$ cat src/rtl/bru_pkg.sv
// Shared constants for the branch resolve unit: widths and
// branch condition encodings.
package bru_pkg;

    localparam int XLEN = 32;

    localparam logic [2:0] BEQ  = 3'b000;
    localparam logic [2:0] BNE  = 3'b001;
    localparam logic [2:0] BLT  = 3'b100;
    localparam logic [2:0] BGE  = 3'b101;
    localparam logic [2:0] BLTU = 3'b110;
    localparam logic [2:0] BGEU = 3'b111;

    // {valid, pc, bpred, bpred_valid}
    localparam int IFID_W = 1 + XLEN + 2;
    // {valid, pc, bpred, bpred_valid, is_branch, target, funct3}
    localparam int IDEX_W = 1 + XLEN + 2 + 1 + XLEN + 3;

endpackage

$ cat src/rtl/branch_cmp.sv
// Branch condition evaluator: funct3 and the two operands
// in, taken condition out.
module branch_cmp #(
    parameter int XLEN = 32
) (
    input  logic [2:0]      funct3_i,
    input  logic [XLEN-1:0] rs1_i,
    input  logic [XLEN-1:0] rs2_i,
    output logic            cond_o
);
    import bru_pkg::*;

    always_comb begin
        cond_o = 1'b0;
        case (funct3_i)
            BEQ:     cond_o = (rs1_i == rs2_i);
            BNE:     cond_o = (rs1_i != rs2_i);
            BLT:     cond_o = ($signed(rs1_i) <  $signed(rs2_i));
            BGE:     cond_o = ($signed(rs1_i) >= $signed(rs2_i));
            BLTU:    cond_o = (rs1_i <  rs2_i);
            BGEU:    cond_o = (rs1_i >= rs2_i);
            default: cond_o = 1'b0;
        endcase
    end

endmodule

$ cat src/rtl/branch_resolve_unit.sv
// Carries fetch-time predictions to EX, resolves branches there,
// redirects fetch on mispredicts and keeps branch statistics.
module branch_resolve_unit #(
    parameter int XLEN  = 32,
    parameter int CNT_W = 16
) (
    input  logic            clk,
    input  logic            reset,
    input  logic            stall,
    input  logic            if_valid,
    input  logic [XLEN-1:0] if_pc,
    input  logic            if_bpred,
    input  logic            if_bpred_valid,
    input  logic            id_is_branch,
    input  logic [XLEN-1:0] id_target,
    input  logic [2:0]      id_funct3,
    input  logic [XLEN-1:0] ex_rs1,
    input  logic [XLEN-1:0] ex_rs2,
    output logic [XLEN-1:0] ID_EX_PC,
    output logic            ID_EX_BPred,
    output logic            ID_EX_BPredValid,
    output logic            PCSrc,
    output logic [XLEN-1:0] PC_Branch,
    output logic            redirect_valid,
    output logic [XLEN-1:0] redirect_pc,
    output logic            flush,
    output logic [CNT_W-1:0] branch_count,
    output logic [CNT_W-1:0] mispredict_count
);
    import bru_pkg::*;

    logic            ifid_valid_q, ifid_valid_d;
    logic [XLEN-1:0] ifid_pc_q;
    logic            ifid_bpred_q;
    logic            ifid_bpv_q;
    logic            ifid_load;

    logic            idex_valid_q, idex_valid_d;
    logic [XLEN-1:0] idex_pc_q;
    logic            idex_bpred_q;
    logic            idex_bpv_q;
    logic            idex_isbr_q;
    logic [XLEN-1:0] idex_target_q;
    logic [2:0]      idex_funct3_q;

    logic [CNT_W-1:0] br_cnt_q, br_cnt_d;
    logic [CNT_W-1:0] mis_cnt_q, mis_cnt_d;

    logic            cond;
    logic            ex_br;
    logic            pt;
    logic            br_mis;
    logic            alias_mis;
    logic            redir;
    logic [XLEN-1:0] pc_plus4;

    branch_cmp #(.XLEN(XLEN)) u_cmp (
        .funct3_i (idex_funct3_q),
        .rs1_i    (ex_rs1),
        .rs2_i    (ex_rs2),
        .cond_o   (cond)
    );

    assign ex_br     = idex_valid_q & idex_isbr_q;
    assign pt        = idex_bpv_q & idex_bpred_q;
    assign br_mis    = ex_br & (cond != pt);
    assign alias_mis = idex_valid_q & ~idex_isbr_q & pt;
    assign redir     = br_mis | alias_mis;
    assign pc_plus4  = idex_pc_q + XLEN'(4);

    assign ID_EX_PC         = idex_valid_q ? idex_pc_q : '0;
    assign ID_EX_BPred      = idex_valid_q & idex_bpred_q;
    assign ID_EX_BPredValid = ex_br & idex_bpv_q;
    assign PCSrc            = ex_br & cond;
    assign PC_Branch        = idex_valid_q ? idex_target_q : '0;
    assign redirect_valid   = redir;
    assign flush            = redir;
    assign branch_count     = br_cnt_q;
    assign mispredict_count = mis_cnt_q;

    // A branch that resolves taken goes to its target, anything
    // else falls through, including aliased non-branches.
    always_comb begin
        redirect_pc = '0;
        if (idex_valid_q)
            redirect_pc = (ex_br & cond) ? idex_target_q : pc_plus4;
    end

    // Flush beats stall: a held IF/ID slot is wrong-path anyway.
    always_comb begin
        ifid_valid_d = if_valid;
        idex_valid_d = ifid_valid_q;
        ifid_load    = 1'b1;
        if (redir) begin
            ifid_valid_d = 1'b0;
            idex_valid_d = 1'b0;
        end else if (stall) begin
            ifid_valid_d = ifid_valid_q;
            idex_valid_d = 1'b0;
            ifid_load    = 1'b0;
        end
    end

    always_comb begin
        br_cnt_d  = br_cnt_q;
        mis_cnt_d = mis_cnt_q;
        if (ex_br && br_cnt_q != '1)
            br_cnt_d = br_cnt_q + CNT_W'(1);
        if (redir && mis_cnt_q != '1)
            mis_cnt_d = mis_cnt_q + CNT_W'(1);
    end

    always_ff @(posedge clk or posedge reset) begin
        if (reset) begin
            ifid_valid_q <= 1'b0;
            idex_valid_q <= 1'b0;
            br_cnt_q     <= '0;
            mis_cnt_q    <= '0;
        end else begin
            ifid_valid_q <= ifid_valid_d;
            idex_valid_q <= idex_valid_d;
            br_cnt_q     <= br_cnt_d;
            mis_cnt_q    <= mis_cnt_d;
        end
    end

    // Payload is qualified by the valid bits, so it needs no reset.
    always_ff @(posedge clk) begin
        if (ifid_load) begin
            ifid_pc_q    <= if_pc;
            ifid_bpred_q <= if_bpred;
            ifid_bpv_q   <= if_bpred_valid;
        end
        idex_pc_q     <= ifid_pc_q;
        idex_bpred_q  <= ifid_bpred_q;
        idex_bpv_q    <= ifid_bpv_q;
        idex_isbr_q   <= id_is_branch;
        idex_target_q <= id_target;
        idex_funct3_q <= id_funct3;
    end

endmodule
$ cat config.mk
export PLATFORM = asap7
export DESIGN_NAME = branch_resolve_unit
export DESIGN_NICKNAME = d
export VERILOG_FILES = /design/src/rtl/bru_pkg.sv /design/src/rtl/branch_cmp.sv /design/src/rtl/branch_resolve_unit.sv
export SDC_FILE = /design/constraint.sdc
export NUM_CORES = 1
export LEC_CHECK = 0
export BUFFER_PORTS_ARGS = -buffer_cell BUFx4_ASAP7_75t_R
export CORE_MARGIN = 1.2
export CORE_UTILIZATION = 53
export CORNER = BC
export CTS_CLUSTER_SIZE = 25
export DETAILED_ROUTE_END_ITERATION = 7
export GPL_ROUTABILITY_DRIVEN = 0
export PLACE_DENSITY_LB_ADDON = 0.25
export SLEW_MARGIN = 20
export SYNTH_ARGS = -nofsm -noshare
export SYNTH_HDL_FRONTEND = slang
export SYNTH_SLANG_ARGS = --single-unit
$ cat constraint.sdc
# times in ps, capacitances in fF
create_clock -name clk -period 500 [get_ports clk]
set_clock_uncertainty 5 [all_clocks]
set_input_delay 25 -clock clk [delete_from_list [all_inputs] [get_ports clk]]
set_output_delay 25 -clock clk [all_outputs]
set_load 1 [all_outputs]
$ cat asap7_excerpts/config.mk
# From asap7/config.mk (excerpt)
# A value set with ?= is a default, which the design's own settings replace.
export DONT_USE_CELLS          = *x1p*_ASAP7* *xp*_ASAP7*
export DONT_USE_CELLS          += SDF* ICG*
export IO_PLACER_H             ?= M4
export IO_PLACER_V             ?= M5
export PLACE_DENSITY ?= 0.60
export MIN_ROUTING_LAYER       ?= M2
export MIN_CLK_ROUTING_LAYER   ?= M4
export MAX_ROUTING_LAYER       ?= M7
$ cat asap7_excerpts/tech.lef
# From asap7/lef/asap7_tech_1x_201209.lef (excerpt)
LAYER M2
  TYPE ROUTING ;
  DIRECTION HORIZONTAL ;
  WIDTH 0.018 ;
  PITCH 0.045 0.036 ;
END M2
LAYER M3
  TYPE ROUTING ;
  DIRECTION VERTICAL ;
  PITCH 0.036 ;
  WIDTH 0.018 ;
END M3
LAYER M4
  TYPE ROUTING ;
  DIRECTION HORIZONTAL ;
  PITCH 0.048 ;
  WIDTH 0.024 ;
END M4
LAYER M5
  TYPE ROUTING ;
  DIRECTION VERTICAL ;
  PITCH 0.048 ;
  WIDTH 0.024 ;
END M5
LAYER M6
  TYPE ROUTING ;
  DIRECTION HORIZONTAL ;
  PITCH 0.064 ;
  WIDTH 0.032 ;
END M6
LAYER M7
  TYPE ROUTING ;
  DIRECTION VERTICAL ;
  PITCH 0.064 ;
  WIDTH 0.032 ;
  TYPE ROUTING ;
  DIRECTION VERTICAL ;
END M7
# From asap7/lef/asap7sc7p5t_28_R_1x_220121a.lef (excerpt)
SITE asap7sc7p5t
  CLASS CORE ;
  SIZE 0.054 BY 0.270 ;
END asap7sc7p5t
$ cat asap7_excerpts/setRC.tcl
# From asap7/setRC.tcl (excerpt)
# Resistance in kohm and capacitance in fF, per um of wire. Final timing uses extracted values instead.
set_layer_rc -layer M2 -resistance 4.62311E-02 -capacitance 1.84542E-01
set_layer_rc -layer M3 -resistance 3.63251E-02 -capacitance 1.53955E-01
set_layer_rc -layer M4 -resistance 2.03083E-02 -capacitance 1.89434E-01
set_layer_rc -layer M5 -resistance 1.93005E-02 -capacitance 1.71593E-01
set_layer_rc -layer M6 -resistance 1.18619E-02 -capacitance 1.76146E-01
set_layer_rc -layer M7 -resistance 1.25311E-02 -capacitance 1.47030E-01
set_wire_rc -signal -resistance 3.23151E-02 -capacitance 1.73323E-01
set_wire_rc -clock -resistance 5.13971E-02 -capacitance 1.44549E-01
$ cat asap7_excerpts/cells.lib
/* An excerpt, not the whole library; the values are those that the flow read. Cells: for some kinds
   of gate, the type with the most instances after synthesis (run 1). Some cells of the worst setup
   path after synthesis (run 1) are included. Some of that path's arcs have their delay table, in
   full. Units and nominal conditions, the same in each file, are given once. Everything else is
   left out. */
/* asap7/lib/NLDM/asap7sc7p5t_INVBUF_RVT_FF_nldm_220122.lib.gz */
library (asap7sc7p5t_INVBUF_RVT_FF_nldm_211120) {
  delay_model : table_lookup;
  capacitive_load_unit (1,ff);
  leakage_power_unit : "1pW";
  time_unit : "1ps";
  voltage_unit : "1V";
  nom_temperature : 0;
  nom_voltage : 0.77;
  operating_conditions (PVT_0P77V_0C) {
    process : 1;
    temperature : 0;
    voltage : 0.77;
  }
  cell (INVx1_ASAP7_75t_R) {
    area : 0.04374;
    leakage_power () {
      value : 32.6162;
    }
    pin (Y) {
      direction : output;
      function : "!A";
    }
    pin (A) {
      direction : input;
      capacitance : 0.683716;
    }
  }
}
/* asap7/lib/NLDM/asap7sc7p5t_SIMPLE_RVT_FF_nldm_211120.lib.gz */
library (asap7sc7p5t_SIMPLE_RVT_FF_nldm_250407) {
  lu_table_template (delay_template_7x7) {
    variable_1 : input_net_transition;
    variable_2 : total_output_net_capacitance;
  }
  cell (NOR2x1_ASAP7_75t_R) {
    area : 0.08748;
    cell_leakage_power : 45.8729;
    leakage_power () {
      value : 45.8729;
    }
    pin (Y) {
      direction : output;
      function : "(!A * !B)";
    }
    pin (A) {
      direction : input;
      capacitance : 1.08944;
    }
    pin (B) {
      direction : input;
      capacitance : 1.10419;
    }
  }
  cell (OR4x2_ASAP7_75t_R) {
    area : 0.11664;
    pin (Y) {
      direction : output;
      function : "(A) + (B) + (C) + (D)";
      timing () {
        related_pin : "D";
        timing_sense : positive_unate;
        timing_type : combinational;
        cell_fall (delay_template_7x7) {
          index_1 ("5, 10, 20, 40, 80, 160, 320");
          index_2 ("1.44, 2.88, 5.76, 11.52, 23.04, 46.08, 92.16");
          values ( \
            "31.6042, 34.883, 40.1276, 48.715, 63.5289, 91.0191, 144.699", \
            "32.4115, 35.6892, 40.9294, 49.5161, 64.3388, 91.8198, 145.517", \
            "33.878, 37.1541, 42.398, 50.9912, 65.8296, 93.2851, 147.001", \
            "36.5125, 39.7872, 45.0362, 53.6431, 68.4778, 95.9595, 149.639", \
            "40.348, 43.728, 49.1391, 57.9138, 72.9152, 100.441, 154.157", \
            "46.912, 50.4229, 55.989, 64.9699, 80.2001, 108.002, 161.838", \
            "59.0881, 62.8772, 68.7907, 78.2543, 93.878, 121.819, 175.719" \
          );
        }
      }
    }
    pin (A) {
      direction : input;
      capacitance : 0.656953;
    }
    pin (B) {
      direction : input;
      capacitance : 0.61397;
    }
    pin (C) {
      direction : input;
      capacitance : 0.611683;
    }
    pin (D) {
      direction : input;
      capacitance : 0.629715;
    }
  }
}
/* asap7/lib/NLDM/asap7sc7p5t_SEQ_RVT_FF_nldm_220123.lib */
library (asap7sc7p5t_SEQ_RVT_FF_nldm_220123) {
  lu_table_template (delay_template_7x7) {
    variable_1 : input_net_transition;
    variable_2 : total_output_net_capacitance;
  }
  cell (DFFHQNx1_ASAP7_75t_R) {
    area : 0.2916;
    leakage_power () {
      value : 150.698;
    }
    pin (QN) {
      direction : output;
      function : "IQN";
      timing () {
        related_pin : "CLK";
        timing_sense : non_unate;
        timing_type : rising_edge;
        cell_fall (delay_template_7x7) {
          index_1 ("5, 10, 20, 40, 80, 160, 320");
          index_2 ("0.72, 1.44, 2.88, 5.76, 11.52, 23.04, 46.08");
          values ( \
            "32.221, 35.789, 41.5655, 50.4255, 65.2031, 92.4605, 145.878", \
            "33.746, 37.3171, 43.095, 51.954, 66.7169, 93.9906, 147.409", \
            "36.461, 40.0331, 45.8049, 54.6668, 69.46, 96.7046, 150.123", \
            "40.3932, 43.9543, 49.7248, 58.5865, 73.3693, 100.627, 154.045", \
            "45.564, 49.1282, 54.8955, 63.7651, 78.5317, 105.809, 159.231", \
            "52.3004, 55.8437, 61.6145, 70.4879, 85.2735, 112.537, 165.966", \
            "60.604, 64.1543, 69.9242, 78.7897, 93.5819, 120.861, 174.31" \
          );
        }
      }
    }
    pin (CLK) {
      direction : input;
      capacitance : 0.52201;
    }
    pin (D) {
      direction : input;
      capacitance : 0.62135;
    }
    ff (IQN,IQNN) {
      clocked_on : "CLK";
      next_state : "!D";
    }
  }
}
# == After elaboration in Yosys (flattened, before gate mapping) ==
# Index checks and enable logic that the tools add are counted.
# op_classes
bitwise_logic,10
magnitude_cmp,4
addsub,3
n_reduce_logical,3
eq_ne,11
muxes,11
# op_table
operator,n
$mux W32,4
$ge A32 B32 Y1,2
$lt A32 B32 Y1,2
$add A16 B1 Y16 const B,2
$add A32 B3 Y32 const B,1
$eq A32 B32 Y1,1
$ne A16 B16 Y1 const B,2
$ne A32 B32 Y1,1
$eq A3 B3 Y1 const B,4
$and A1 B1 Y1,8
$mux W1,6
$pmux W1 S6,1
$eq A3 B1 Y1 const B,1
$logic_not A3 Y1,1
$logic_and A1 B1 Y1,2
$ne A2 B1 Y1 const B,1
$ne A1 B1 Y1,1
$not A1 Y1,1
$or A1 B1 Y1,1
# totals
output_inout_bits,133
elab_cells,55
input_bits,138
reg_bits,138

# == Longest topological paths before layout ==
# Gate-level depths: netlist (run 1).
# depth
depth_word,6
ltp_mapped,13
depth_no_buf,11

# == By module ==
# Synthesis (run 1) repeated with hierarchy kept, for this count alone.
# unflattened
cells_unflattened,781
hier_area_um2,103.897
# by_module_without_submodules
mod,n_inst,seq_area_each_um2,cells_each,area_each_um2
branch_resolve_unit,1,43.215,588,83.252
branch_cmp,1,0.000,193,20.645

# == Worst setup path before layout (run 1) ==
# OpenSTA, ideal clock, no wires.
# synth_path
kind,register to output
start,register idex_pc_q[3]
end,output redirect_pc[30]
path_buffers,0
stages_incl_launch_ff,12
setup_slack_ps,81.2
t_arrival_ps,388.8
cell_sequence,DFFHQNx1 > OR5x1 > OR3x2 > OR5x1 > OR3x2 > OR3x2 > OR4x2 > OR4x2 > OR3x2 > XOR2x2 > AND2x2 > OA21x2
# synth_between
elab_chain_cells,3
# synth_rtl
element,line,rtl
from (decl),branch_resolve_unit.sv:39,logic [XLEN-1:0] idex_pc_q;
from (signal assigned),branch_resolve_unit.sv:134,idex_pc_q <= ifid_pc_q;
$add A32 B3 Y32,branch_resolve_unit.sv:69,assign pc_plus4 = idex_pc_q + XLEN'(4);
$mux W32,branch_resolve_unit.sv:86,redirect_pc = (ex_br & cond) ? idex_target_q : pc_plus4;
$mux W32,branch_resolve_unit.sv:85,if (idex_valid_q)
to (decl),branch_resolve_unit.sv:25,"output logic [XLEN-1:0] redirect_pc,"
# Every way passes these cells.

# == Worst setup path in the final report (run 1) ==
# Ends and elaborated chain as after synthesis.

# == Use of the excerpt's cells after synthesis (run 1) ==
# synth_cell_usage
lib_cell,n,total_area_um2
INVx1,114,4.986
DFFHQNx1,104,30.326
NOR2x1,82,7.173
OR4x2,2,0.233
types not in the excerpt (36),490,63.438
total,792,106.157

# == Cell delays on the worst setup path before layout (run 1) ==
# OpenSTA, ideal clock, no wires.
# synth_path_start
kind,register to output
launch_clk_at_ps,0.0
# synth_path_arcs
lib_cell,arc,edge_in_out,input_transition_ps,fanout,load_cap_fF,cell_delay_ps
DFFHQNx1,CLK->QN,rise->fall,0.0,5,4.46,44.9
OR5x1,E->Y,fall->fall,32.1,4,3.41,45.1
OR3x2,C->Y,fall->fall,25.4,6,4.50,33.4
OR5x1,D->Y,fall->fall,18.2,4,3.25,42.7
OR3x2,B->Y,fall->fall,24.6,3,2.80,30.9
OR3x2,C->Y,fall->fall,14.1,5,4.03,30.8
OR4x2,D->Y,fall->fall,17.0,5,4.04,38.8
OR4x2,D->Y,fall->fall,19.1,4,3.24,37.7
OR3x2,C->Y,fall->fall,17.1,4,3.40,30.3
XOR2x2,B->Y,fall->rise,15.5,1,0.58,25.4
AND2x2,B->Y,rise->rise,6.8,1,0.65,13.7
OA21x2,A2->Y,rise->rise,6.8,1,1.00,14.9
# synth_path_end
t_arrival_ps,388.8
required_time_ps,470.0
setup_slack_ps,81.2

==> results of run 1 <==
==> where the power goes <==
group          switching [mW]  internal (mW)
combinational           0.169          0.267
sequential             0.0494          0.470
clock                   0.202          0.274
total                   0.421           1.01
==> logic make-up (layout without fill, tap and decap cells) <==
family | count (synthesis) | after routing
DFF | 138 | 138
buffers and inverters | 142 | 667
other | 1 | 34
xor gates and xnor gates | 70 | 70
AOI/OAI and AO/OA | 162 | 162
adders and majority gates | 11 | 11
and+or+nand+nor | 268 | 268
==> timing repair <==
action / CTS / global route
pin swaps: 2 / 1
endpoints found under the hold margin: 71 / 8
resized for setup: 2 / 0
endpoints found under the setup margin: 2 / 2
setup buffers: 5 / 6
hold buffers: 226 / 8
==> final timing paths <==
| path | end | slack [ps] | cells after the start |
|---|---|---|---|
| hold reg to reg | idex_pc_q[25] | 21 | 1 |
| setup / recovery | redirect_pc[30] | 11 | 12 |
| min in group asynchronous | mispredict_count[12] | 16 | 2 |
| max in group asynchronous | branch_count[3] | 437 | 2 |
| setup reg to reg | mispredict_count[3] | 142 | 10 |
| hold / removal | idex_valid_q | 1 | 3 |
==> state kept, by name, indices dropped and copies added, names as in the netlist <==
signal and flops:
branch_count 16, idex_bpred_q 1, idex_bpv_q 1, idex_funct3_q 3, idex_isbr_q 1, idex_pc_q 32
idex_target_q 32, idex_valid_q 1, ifid_bpred_q 1, ifid_bpv_q 1, ifid_pc_q 32, ifid_valid_q 1
mispredict_count 16
==> worst max-delay path: stages (launching register included) <==
cell and delay [ps]:
DFFHQNx2_ASAP7_75t_R 47, OR5x1_ASAP7_75t_R 34, OR3x2_ASAP7_75t_R 34, OR5x1_ASAP7_75t_R 38
OR3x2_ASAP7_75t_R 31, OR3x2_ASAP7_75t_R 32, OR4x2_ASAP7_75t_R 32, OR4x2_ASAP7_75t_R 40
OR3x2_ASAP7_75t_R 32, XOR2x2_ASAP7_75t_R 27, AND2x2_ASAP7_75t_R 14, OA21x2_ASAP7_75t_R 14
BUFx4_ASAP7_75t_R 17
==> per-stage QoR <==
| step | worst slack, ps | hold WS [ps] | utilization | cells |
|---|---|---|---|---|
| 2_1_floorplan | 81.25 | 10.80 | - | 825 |
| 3_3_place_gp | 54.75 | 24.66 | 0.7029 | 1175 |
| 3_5_place_dp | 51.33 | 24.88 | 0.7029 | 1175 |
| 4_1_cts | 8.526 | 0.06549 | 0.8219 | 1438 |
| 5_1_grt | 7.260 | -0.2598 | 0.8276 | 1452 |
| 6_report | 11.05 | 1.283 | 0.8276 | 1452 |
==> cells in the final DEF (no fill, tap or decap), types with 4 or more instances in the layout <==
cell	synthesis	routed
MAJx2_ASAP7_75t_R	11	11
AO31x2_ASAP7_75t_R	4	4
OA21x2_ASAP7_75t_R	29	29
OR3x1_ASAP7_75t_R	33	33
AO221x1_ASAP7_75t_R	8	8
DFFASRHQNx1_ASAP7_75t_R	34	34
INVx6_ASAP7_75t_R	0	5
OAI21x1_ASAP7_75t_R	21	21
AO22x1_ASAP7_75t_R	7	7
OR3x2_ASAP7_75t_R	4	4
NOR2x1_ASAP7_75t_R	82	82
AND3x1_ASAP7_75t_R	51	51
OR4x1_ASAP7_75t_R	11	11
AND2x2_ASAP7_75t_R	32	32
AO21x1_ASAP7_75t_R	61	61
AND4x1_ASAP7_75t_R	17	17
OR3x4_ASAP7_75t_R	6	6
BUFx2_ASAP7_75t_R	24	234
AO32x1_ASAP7_75t_R	5	5
BUFx4_ASAP7_75t_R	0	271
XOR2x2_ASAP7_75t_R	10	10
TIEHIx1_ASAP7_75t_R	1	34
INVx1_ASAP7_75t_R	114	114
OR2x2_ASAP7_75t_R	12	12
XNOR2x2_ASAP7_75t_R	60	60
DFFHQNx1_ASAP7_75t_R	104	102
OA22x2_ASAP7_75t_R	12	12
NAND2x1_ASAP7_75t_R	12	12
BUFx10_ASAP7_75t_R	0	16
BUFx3_ASAP7_75t_R	1	16
INVx3_ASAP7_75t_R	0	4
OA211x2_ASAP7_75t_R	6	6
==> area by class of cell <==
type	instances	area (um^2)
Clock buffer	20	4.476
Clock inverter	12	1.677
Fill cell	784	33.46
Inverter	114	4.986
Multi-Input combinational cell	511	55.61
Sequential cell	138	43.24
Tap cell	102	2.974
Tie cell	34	1.487
Timing Repair Buffer	521	46.16
==> per-layer routing <==
metal | up-vias | track usage | part of all wire
M1 | 3706 | - | -
M2 | 5110 | 0.2730 | 0.32
M3 | 790 | 0.3027 | 0.51
M4 | 177 | 0.04792 | 0.10
M5 | 4 | 0.05499 | 0.057
M6 | 2 | 0 | 0.00061
M7 | - | 0 | 0
==> results.json, run 1 <==
{
  "power.density_nw_per_um2": 8921,
  "clk_root_buffer_cell": "BUFx4_ASAP7_75t_R",
  "worst_r2r_startpoint": "mispredict_count[0]",
  "synth_cell_types": 40,
  "timing_hold_violations_final": 0,
  "netlist.area_leader.share": 0.2857,
  "clockBufferDepth": 2,
  "wl_m4_um": 339,
  "cts_tree": "built",
  "timing_worst_slew_pin_value_ps": 215.1,
  "design.die.area_um2": 274.0,
  "critical_path.max_fanout": 6,
  "final_antenna_diode_count": 0,
  "synth_compound_gate_area_share": 0.1746,
  "synthTopCellsByCount": "INVx1_ASAP7_75t_R, DFFHQNx1_ASAP7_75t_R, NOR2x1_ASAP7_75t_R, AO21x1_ASAP7_75t_R, XNOR2x2_ASAP7_75t_R",
  "antenna_left": 0,
  "xor_xnor_cell_area_share_of_the_yosys_netlist": 0.1058,
  "post-dp-hpwl_um": 2015,
  "leakagePower_nw": 101.8,
  "proportion_of_layout_cells_with_a_drive_suffix_above_1": 0.5548,
  "starting_drt_drc_count": 295,
  "synthArstFlopShare": 0.2464,
  "placementRows": 51,
  "yosys.area.top_type": "DFFHQNx1_ASAP7_75t_R",
  "die_x_extent_um": 16.55,
  "timing.hold.worst.class": "primary input to register",
  "synth_comb_area_leader": "simple AND/OR/NAND/NOR gates",
  "clock_sink_count": 138,
  "drt_drc_violations_left": 0,
  "crit_required_ps": 470,
  "start_kind": "register",
  "vdd.ir_drop.worst_mv": 3.166,
  "clkTransAtPathRegs_ps": 12,
  "via_count_of_the_first_global_routing_pass": 9479,
  "synth-simple-area-share": 0.2299,
  "timing_worst_setup_path_type": "register to output pin",
  "number_of_buffers_added_by_the_clock_tree_synthesis_step": 17,
  "groute.usage.overall": 0.1399,
  "grt_first_pass_wirelength_um": 4972,
  "ys.warnings.count": 1,
  "postLayoutCellArea_um2": 160.6,
  "routed_wirelength_um": 3260,
  "initial_utilization": 0.5470,
  "vias": 9789,
  "finalPower_mw": 1.433,
  "crit_path_end_kind": "output pin",
  "cell_with_the_most_instances_after_synthesis": "INVx1_ASAP7_75t_R",
  "gr_ovfl_total": 0,
  "num_io_pins": 271,
  "maximum_number_of_pins_on_one_net_before_global_route_repair": 73,
  "setup_violations": 0,
  "worst_hold_startpoint": "stall",
  "syn_area_um2": 106.2,
  "yosys_register_bits": 138,
  "setup_tns_final_ps": 0,
  "detailed_place.area_um2": 136.4,
  "post_synth_fa_ha_maj_area_fraction": 0.01360,
  "worst_ep_arrival_time_ps": 459,
  "synth-seq-area-share": 0.4071,
  "portBuffers": 270,
  "finish.net_count": 1475,
  "timing.critical_path.from": "idex_pc_q[3]",
  "fin_crit_sh": 0.9779,
  "dominantRegCellSynth": "DFFHQNx1_ASAP7_75t_R",
  "syn_inst": 792,
  "status": "finished, final reports clean",
  "die_h_um": 16.55,
  "dr.pass1.iters": 4,
  "clock_tree.htree_level_count": 4,
  "flow.area_growth_from_synthesis_pct": 51.30,
  "timing.slew.headroom": 0.3279,
  "max_clock_freq_mhz": 2045,
  "final-max-slew-violation-count": 0,
  "clock_latency_ps": 64,
  "syn_area_per_cell_um2": 0.1340,
  "floorplan_core_area_um2": 194.1,
  "maxCapViolCount": 0,
  "detailroute.wirelength.m3_um": 1677,
  "rsz0062_at_grt": "false",
  "via_per_inst": 6.742,
  "detail_route.wl_per_cell_um": 2.245,
  "finalCriticalPeriod_ps": 489.0,
  "synth.top_cells.by_area": "DFFHQNx1_ASAP7_75t_R, DFFASRHQNx1_ASAP7_75t_R, XNOR2x2_ASAP7_75t_R, NOR2x1_ASAP7_75t_R, AO21x1_ASAP7_75t_R",
  "route.layer.m2.wl_um": 1054
}
(Power assumes the default switching activity.)
==> run 2, diff against run 1 <==
--- a/config.mk
+++ b/config.mk
@@ -12,7 +12,7 @@
 export CTS_CLUSTER_SIZE = 25
 export DETAILED_ROUTE_END_ITERATION = 7
 export GPL_ROUTABILITY_DRIVEN = 0
-export PLACE_DENSITY_LB_ADDON = 0.25
+export PLACE_DENSITY = 0.83
 export SLEW_MARGIN = 20
 export SYNTH_ARGS = -nofsm -noshare
 export SYNTH_HDL_FRONTEND = slang
==> run 2 against run 1 <==
  * Via count increased by 4.1%
  * First-iteration DRC count down 33%
  * Combinational power hardly changed
  * Global-route usage up 0.34 points
  * Critical path depth unchanged
  * Cell count increased by 0.83%
  * Maximum frequency fell by 0.73%
==> results.json, run 2 (same netlist as run 1, synthesis figures left out) <==
{
  "dr.pass1.iters": 4,
  "leakagePower_nw": 103.6,
  "cts_tree": "built",
  "timing.hold.worst.class": "primary input to register",
  "via_count_of_the_first_global_routing_pass": 9422,
  "finish.net_count": 1487,
  "clock_sink_count": 138,
  "reg2reg_depth": 10,
  "start_kind": "register",
  "floorplan_core_area_um2": 194.1,
  "power.density_nw_per_um2": 9274,
  "crit_path_end_kind": "output pin",
  "hold_depth": 4,
  "rsz0062_at_grt": "false",
  "die_x_extent_um": 16.55,
  "num_io_pins": 271,
  "critical_path.most_common_cell": "OR3x2_ASAP7_75t_R",
  "most_common_cell_after_layout_fill_and_taps_aside": "BUFx4_ASAP7_75t_R",
  "timing.critical_path.cells": "OR5x1, OR3x2, OR5x1, OR3x2, OR3x2, OR4x2, OR4x2, OR3x2, XOR2x2, AND2x2, OA21x2, BUFx4",
  "worst_hold_startpoint": "if_pc[28]",
  "timing.slew.headroom": 0.3265,
  "drt_drc_violations_left": 0,
  "min_delay_worst_endpoint": "ifid_pc_q[28]",
  "proportion_of_layout_cells_with_a_drive_suffix_above_1": 0.5587,
  "design.die.area_um2": 274.0,
  "vdd.ir_drop.worst_mv": 4.041,
  "stdcell_count": 1464,
  "cp_slowest_stage_delay_ps": 49,
  "critical_path.max_fanout": 5,
  "vias": 10190,
  "die_h_um": 16.55,
  "detail_route.wl_per_cell_um": 2.358,
  "final_antenna_diode_count": 0,
  "gr_ovfl_total": 0,
  "grt_first_pass_wirelength_um": 5078,
  "fin_crit_sh": 0.9851,
  "finalCriticalPeriod_ps": 492.5,
  "routed_wirelength_um": 3452,
  "maxCapViolCount": 0,
  "worst_r2r_startpoint": "mispredict_count[0]",
  "status": "finished, final reports clean",
  "biggestRegsByFlops": "idex_pc_q: 32 flops, idex_target_q: 32 flops, ifid_pc_q: 32 flops",
  "postLayoutCellArea_um2": 163.1,
  "placementRows": 51,
  "worst_path_max_delay_cell": "DFFHQNx2_ASAP7_75t_R",
  "worst_ep_arrival_time_ps": 463,
  "reg2reg_setup_slack_ps": 137,
  "detailed_place.area_um2": 136.2,
  "setup_violations": 0,
  "final-max-slew-violation-count": 0,
  "r2r-end": "mispredict_count[3]",
  "layout_common_cells": "BUFx4_ASAP7_75t_R, BUFx2_ASAP7_75t_R, INVx1_ASAP7_75t_R",
  "clock_latency_ps": 65,
  "groute.usage.overall": 0.1433,
  "via_per_inst": 6.959,
  "flow.area_growth_from_synthesis_pct": 53.62,
  "timing_worst_slew_pin_value_ps": 215.5,
  "clkTransAtPathRegs_ps": 13,
  "maximum_number_of_pins_on_one_net_before_global_route_repair": 73,
  "crit_family": "simple AND/OR/NAND/NOR gates",
  "max_clock_freq_mhz": 2030,
  "post-dp-hpwl_um": 2082,
  "clock_tree.htree_level_count": 4,
  "timing_worst_setup_path_type": "register to output pin",
  "crit_required_ps": 470,
  "setup_tns_final_ps": 0,
  "portBuffers": 270,
  "starting_drt_drc_count": 199,
  "number_of_buffers_added_by_the_clock_tree_synthesis_step": 17,
  "clockBufferDepth": 2,
  "clk_root_buffer_cell": "BUFx4_ASAP7_75t_R",
  "antenna_left": 0,
  "initial_utilization": 0.5470,
  "timing_hold_violations_final": 0,
  "critPathBufInv": 1,
  "place_inst": 1173
}
## run 2: cell types whose count changed in the layout (fill, tap and decap cells not counted)
cell,delta
BUFx2_ASAP7_75t_R,+12
BUFx24_ASAP7_75t_R,+3
CKINVDCx5p33_ASAP7_75t_R,+3
INVx3_ASAP7_75t_R,-3
INVx6_ASAP7_75t_R,-3
BUFx12_ASAP7_75t_R,-1
CKINVDCx6p67_ASAP7_75t_R,-1
CKINVDCx8_ASAP7_75t_R,+1
INVx8_ASAP7_75t_R,+1
## run 2: layout make-up
cell class	count	area [um^2]
timing repair buffer	533	47.04
tap	102	2.974
tie	34	1.487
fill	676	31.00
clock buffer	22	5.555
inverter	114	4.986
multi-input combinational	511	55.61
sequential	138	43.24
clock inverter	10	2.187
## run 2: worst max-delay path by stage
stage                  from               to  depth (start not counted)
6_report       idex_pc_q[3]  redirect_pc[30]                         12
5_1_grt        idex_pc_q[3]  redirect_pc[30]                         12
3_3_place_gp   idex_pc_q[2]  redirect_pc[30]                         12
4_1_cts        idex_pc_q[3]  redirect_pc[30]                         12
3_5_place_dp   idex_pc_q[2]  redirect_pc[30]                         12
2_1_floorplan  idex_pc_q[3]  redirect_pc[30]                         11
## run 2: layer usage
metal | vias up | GRT usage | routed length (um)
M7 | - | 0 | 0
M6 | 0 | 0 | 0
M5 | 0 | 0.05164 | 173
M4 | 185 | 0.05507 | 411
M3 | 926 | 0.3126 | 1812
M2 | 5347 | 0.2750 | 1054
M1 | 3730 | - | -
## run 2: timing repair
item / CTS / global route
hold endpoints to repair: 71 / 21
hold buffers: 225 / 21
endpoints found under the setup margin: 2 / 2
pin swaps: 2 / 3
cloned: 0 / 0
resized for setup: 2 / 0
setup buffers: 5 / 8
## run 2: where the power goes
group          switching [mW]  leakage [nW]  internal (mW)
Combinational           0.172          77.2          0.268
Clock                   0.211          6.48          0.340
Sequential             0.0518          19.9          0.470
## run 2: worst register-to-register path: cells and delay by family (launching register included)
kind	cells	stage delay, ps
xor gates and xnor gates	1	21
and+or+nand+nor	9	266
DFF	1	56
## run 2: per-stage QoR
stage	power [mW]	hold WS (ps)	worst slack, ps	util
floorplan	0.7561	10.80	81.25	-
global placement	0.9024	24.62	54.98	0.7020
detailed placement	0.9068	24.81	50.00	0.7020
CTS	1.486	0.2395	7.934	0.8288
global route	1.542	0.4139	0.1292	0.8403
finish	1.512	3.287	7.465	0.8403
==> run 3, diff against run 2 <==
--- a/config.mk
+++ b/config.mk
@@ -6,6 +6,7 @@
 export NUM_CORES = 1
 export LEC_CHECK = 0
 export BUFFER_PORTS_ARGS = -buffer_cell BUFx4_ASAP7_75t_R
+export CORE_ASPECT_RATIO = 0.6
 export CORE_MARGIN = 1.2
 export CORE_UTILIZATION = 53
 export CORNER = BC
==> constraint.sdc (replaced) <==
# times in ps, capacitances in fF
create_clock -name clk -period 520 [get_ports clk]
set_clock_uncertainty 5 [all_clocks]
set_input_delay 26 -clock clk [delete_from_list [all_inputs] [get_ports clk]]
set_output_delay 26 -clock clk [all_outputs]
set_load 1 [all_outputs]
==> run 3 against run 2 <==
  * Sequential share of layout area up 0.51 points
  * Global-route usage down 0.21 points
  * Clock power down 11%
  * Clock-buffer cell count up 1
  * Register-to-register slack better by 19 ps
  * Sequential power down 3%
  * First-iteration DRC count up 35%
  * Cell count down 2.3%
  * Via count down 0.57%
  * Critical path depth unchanged
  * Worst setup slack worse by 7.0 ps
  * Largest power group is now registers
==> results.json, run 3 (same netlist as run 1, synthesis figures left out) <==
{
  "clock_sink_count": 138,
  "max_clock_freq_mhz": 1925,
  "crit_required_ps": 489,
  "reg2reg_setup_slack_ps": 156,
  "antenna_left": 0,
  "die_h_um": 13.36,
  "timing_worst_setup_path_type": "register to output pin",
  "power.density_nw_per_um2": 8852,
  "switching_component_of_the_power_mw": 0.4030,
  "netSwitchingFraction": 0.2845,
  "status": "finished, final reports clean",
  "number_of_buffers_added_by_the_clock_tree_synthesis_step": 17,
  "flow.area_growth_from_synthesis_pct": 50.75,
  "finalCriticalPeriod_ps": 519.5,
  "portBuffers": 270,
  "drt_drc_violations_left": 0,
  "maximum_number_of_pins_on_one_net_before_global_route_repair": 60,
  "proportion_of_power_drawn_by_the_clock_network": 0.348,
  "portion_of_total_power_attributed_to_combinational_logic": 0.296,
  "setup_slack_ps": 0.4846,
  "start_kind": "register",
  "die_x_extent_um": 20.67,
  "detailroute.wirelength.m3_um": 1533,
  "placementRows": 40,
  "floorplan_core_area_um2": 196.5,
  "grt_first_pass_wirelength_um": 4922,
  "clockBufferDepth": 2,
  "timing.hold.worst.class": "primary input to register",
  "final_antenna_diode_count": 0,
  "via_count_of_the_first_global_routing_pass": 9086,
  "leakagePower_nw": 102.5,
  "route.layer.m2.wl_um": 1168,
  "starting_drt_drc_count": 269,
  "most_common_cell_after_layout_fill_and_taps_aside": "BUFx4_ASAP7_75t_R",
  "fin_crit_sh": 0.9991,
  "clock_tree.htree_level_count": 4,
  "post-dp-hpwl_um": 2187,
  "worst_ep_arrival_time_ps": 489,
  "vias": 10130,
  "gr_ovfl_total": 0,
  "timing_hold_violations_final": 0,
  "cp_slowest_stage_delay_ps": 53,
  "final-max-slew-violation-count": 0,
  "clk_root_buffer_cell": "BUFx4_ASAP7_75t_R",
  "design.die.area_um2": 276.2,
  "initial_utilization": 0.5401,
  "timing.slew.headroom": 0.3133,
  "timing.critical_path.cells": "OR5x1, OR3x2, OR5x1, OR3x2, OR3x2, OR4x2, OR4x2, OR3x2, XOR2x2, AND2x2, OA21x2, BUFx4",
  "biggestRegsByFlops": "idex_pc_q: 32 flops, idex_target_q: 32 flops, ifid_pc_q: 32 flops",
  "critical_path.max_fanout": 5,
  "critical_path.most_common_cell": "OR3x2_ASAP7_75t_R",
  "layout.filler_cells": 801,
  "via_per_inst": 7.084,
  "setup_violations": 0,
  "groute.usage.overall": 0.1412,
  "clock_latency_ps": 65,
  "vdd.ir_drop.worst_mv": 3.283,
  "maxCapViolCount": 0,
  "num_io_pins": 271,
  "finish.net_count": 1475,
  "place_worst_setup_slack_ps": 68.61,
  "crit_path_end_kind": "output pin",
  "layout_common_cells": "BUFx4_ASAP7_75t_R, BUFx2_ASAP7_75t_R, INVx1_ASAP7_75t_R",
  "worst_path_max_delay_cell": "DFFHQNx2_ASAP7_75t_R",
  "clkTransAtPathRegs_ps": 12,
  "dr.pass1.iters": 4,
  "critPathBufInv": 1,
  "routed_wirelength_um": 3414,
  "finalPower_mw": 1.417,
  "timing_worst_slew_pin_value_ps": 219.7,
  "cts_tree": "built",
  "internal-power_mw": 1.014,
  "crit_family": "simple AND/OR/NAND/NOR gates",
  "finish.utilization": 0.8142,
  "wl_m4_um": 558,
  "power.share.sequential": 0.356,
  "proportion_of_layout_cells_with_a_drive_suffix_above_1": 0.5556,
  "holdWs_ps": 2.102,
  "detail_route.wl_per_cell_um": 2.387
}
## run 3: cell types whose count changed in the layout (fill, tap and decap cells not counted), sizes merged
cell / before / now
INV: 119 / 123
CKINVDC: 5 / 0
BUF: 555 / 544
## run 3: through the flow
stage	instance area (um^2)	TNS, ps	std cells
2_1_floorplan	107.6	0	825
3_3_place_gp	135.7	0	1152
3_5_place_dp	135.7	0	1152
4_1_cts	158.5	0	1412
5_1_grt	160.0	-4.417	1430
6_report	160.0	0	1430
## run 3: path summary, 6_finish.rpt
kind / start / to / depth (start not counted)
max reg2reg: idex_valid_q / ifid_pc_q[9] / 8
min: if_pc[8] / ifid_pc_q[8] / 4
max in group asynchronous: reset / mispredict_count[2] / 2
max: idex_pc_q[3] / redirect_pc[30] / 12
min reg2reg: ifid_pc_q[6] / idex_pc_q[6] / 1
min in group asynchronous: reset / branch_count[3] / 2
## run 3: tightest hold or removal path, stage by stage
cell                delay [ps]
BUFx2_ASAP7_75t_R           11
BUFx4_ASAP7_75t_R           17
BUFx2_ASAP7_75t_R           12
AO21x1_ASAP7_75t_R          14
## run 3: cell type report
type | count | area, um^2 | area share
Clock buffer | 23 | 5.307 | 0.03316
Clock inverter | 9 | 0.9185 | 0.005740
Inverter | 114 | 4.986 | 0.03116
Multi-Input combinational cell | 511 | 55.61 | 0.3475
Sequential cell | 138 | 43.26 | 0.2703
Tap cell | 80 | 2.333 | 0.01458
Tie cell | 34 | 1.487 | 0.009293
Timing Repair Buffer | 521 | 46.13 | 0.2883
## run 3: power by group through the flow
stage	clock, mW	combinational (mW)	sequential [mW]
2_1_floorplan	0	0.225	0.502
3_3_place_gp	0	0.359	0.511
3_5_place_dp	0	0.362	0.512
4_1_cts	0.491	0.405	0.503
5_1_grt	0.507	0.433	0.507
6_report	0.493	0.419	0.505
## run 3: layer usage
metal | global-route usage | share of wire
M2 | 0.3269 | 0.34
M3 | 0.2622 | 0.45
M4 | 0.06406 | 0.16
M5 | 0.04175 | 0.044
M6 | 0 | 0.00029
M7 | 0 | 0.00059
## run 3: timing repair
item | in CTS | in global routing
hold buffers | 228 | 8
setup buffers | 0 | 10
setup endpoints to repair | 0 | 2
endpoints found under the hold margin | 71 | 8
resized for setup | 0 | 3
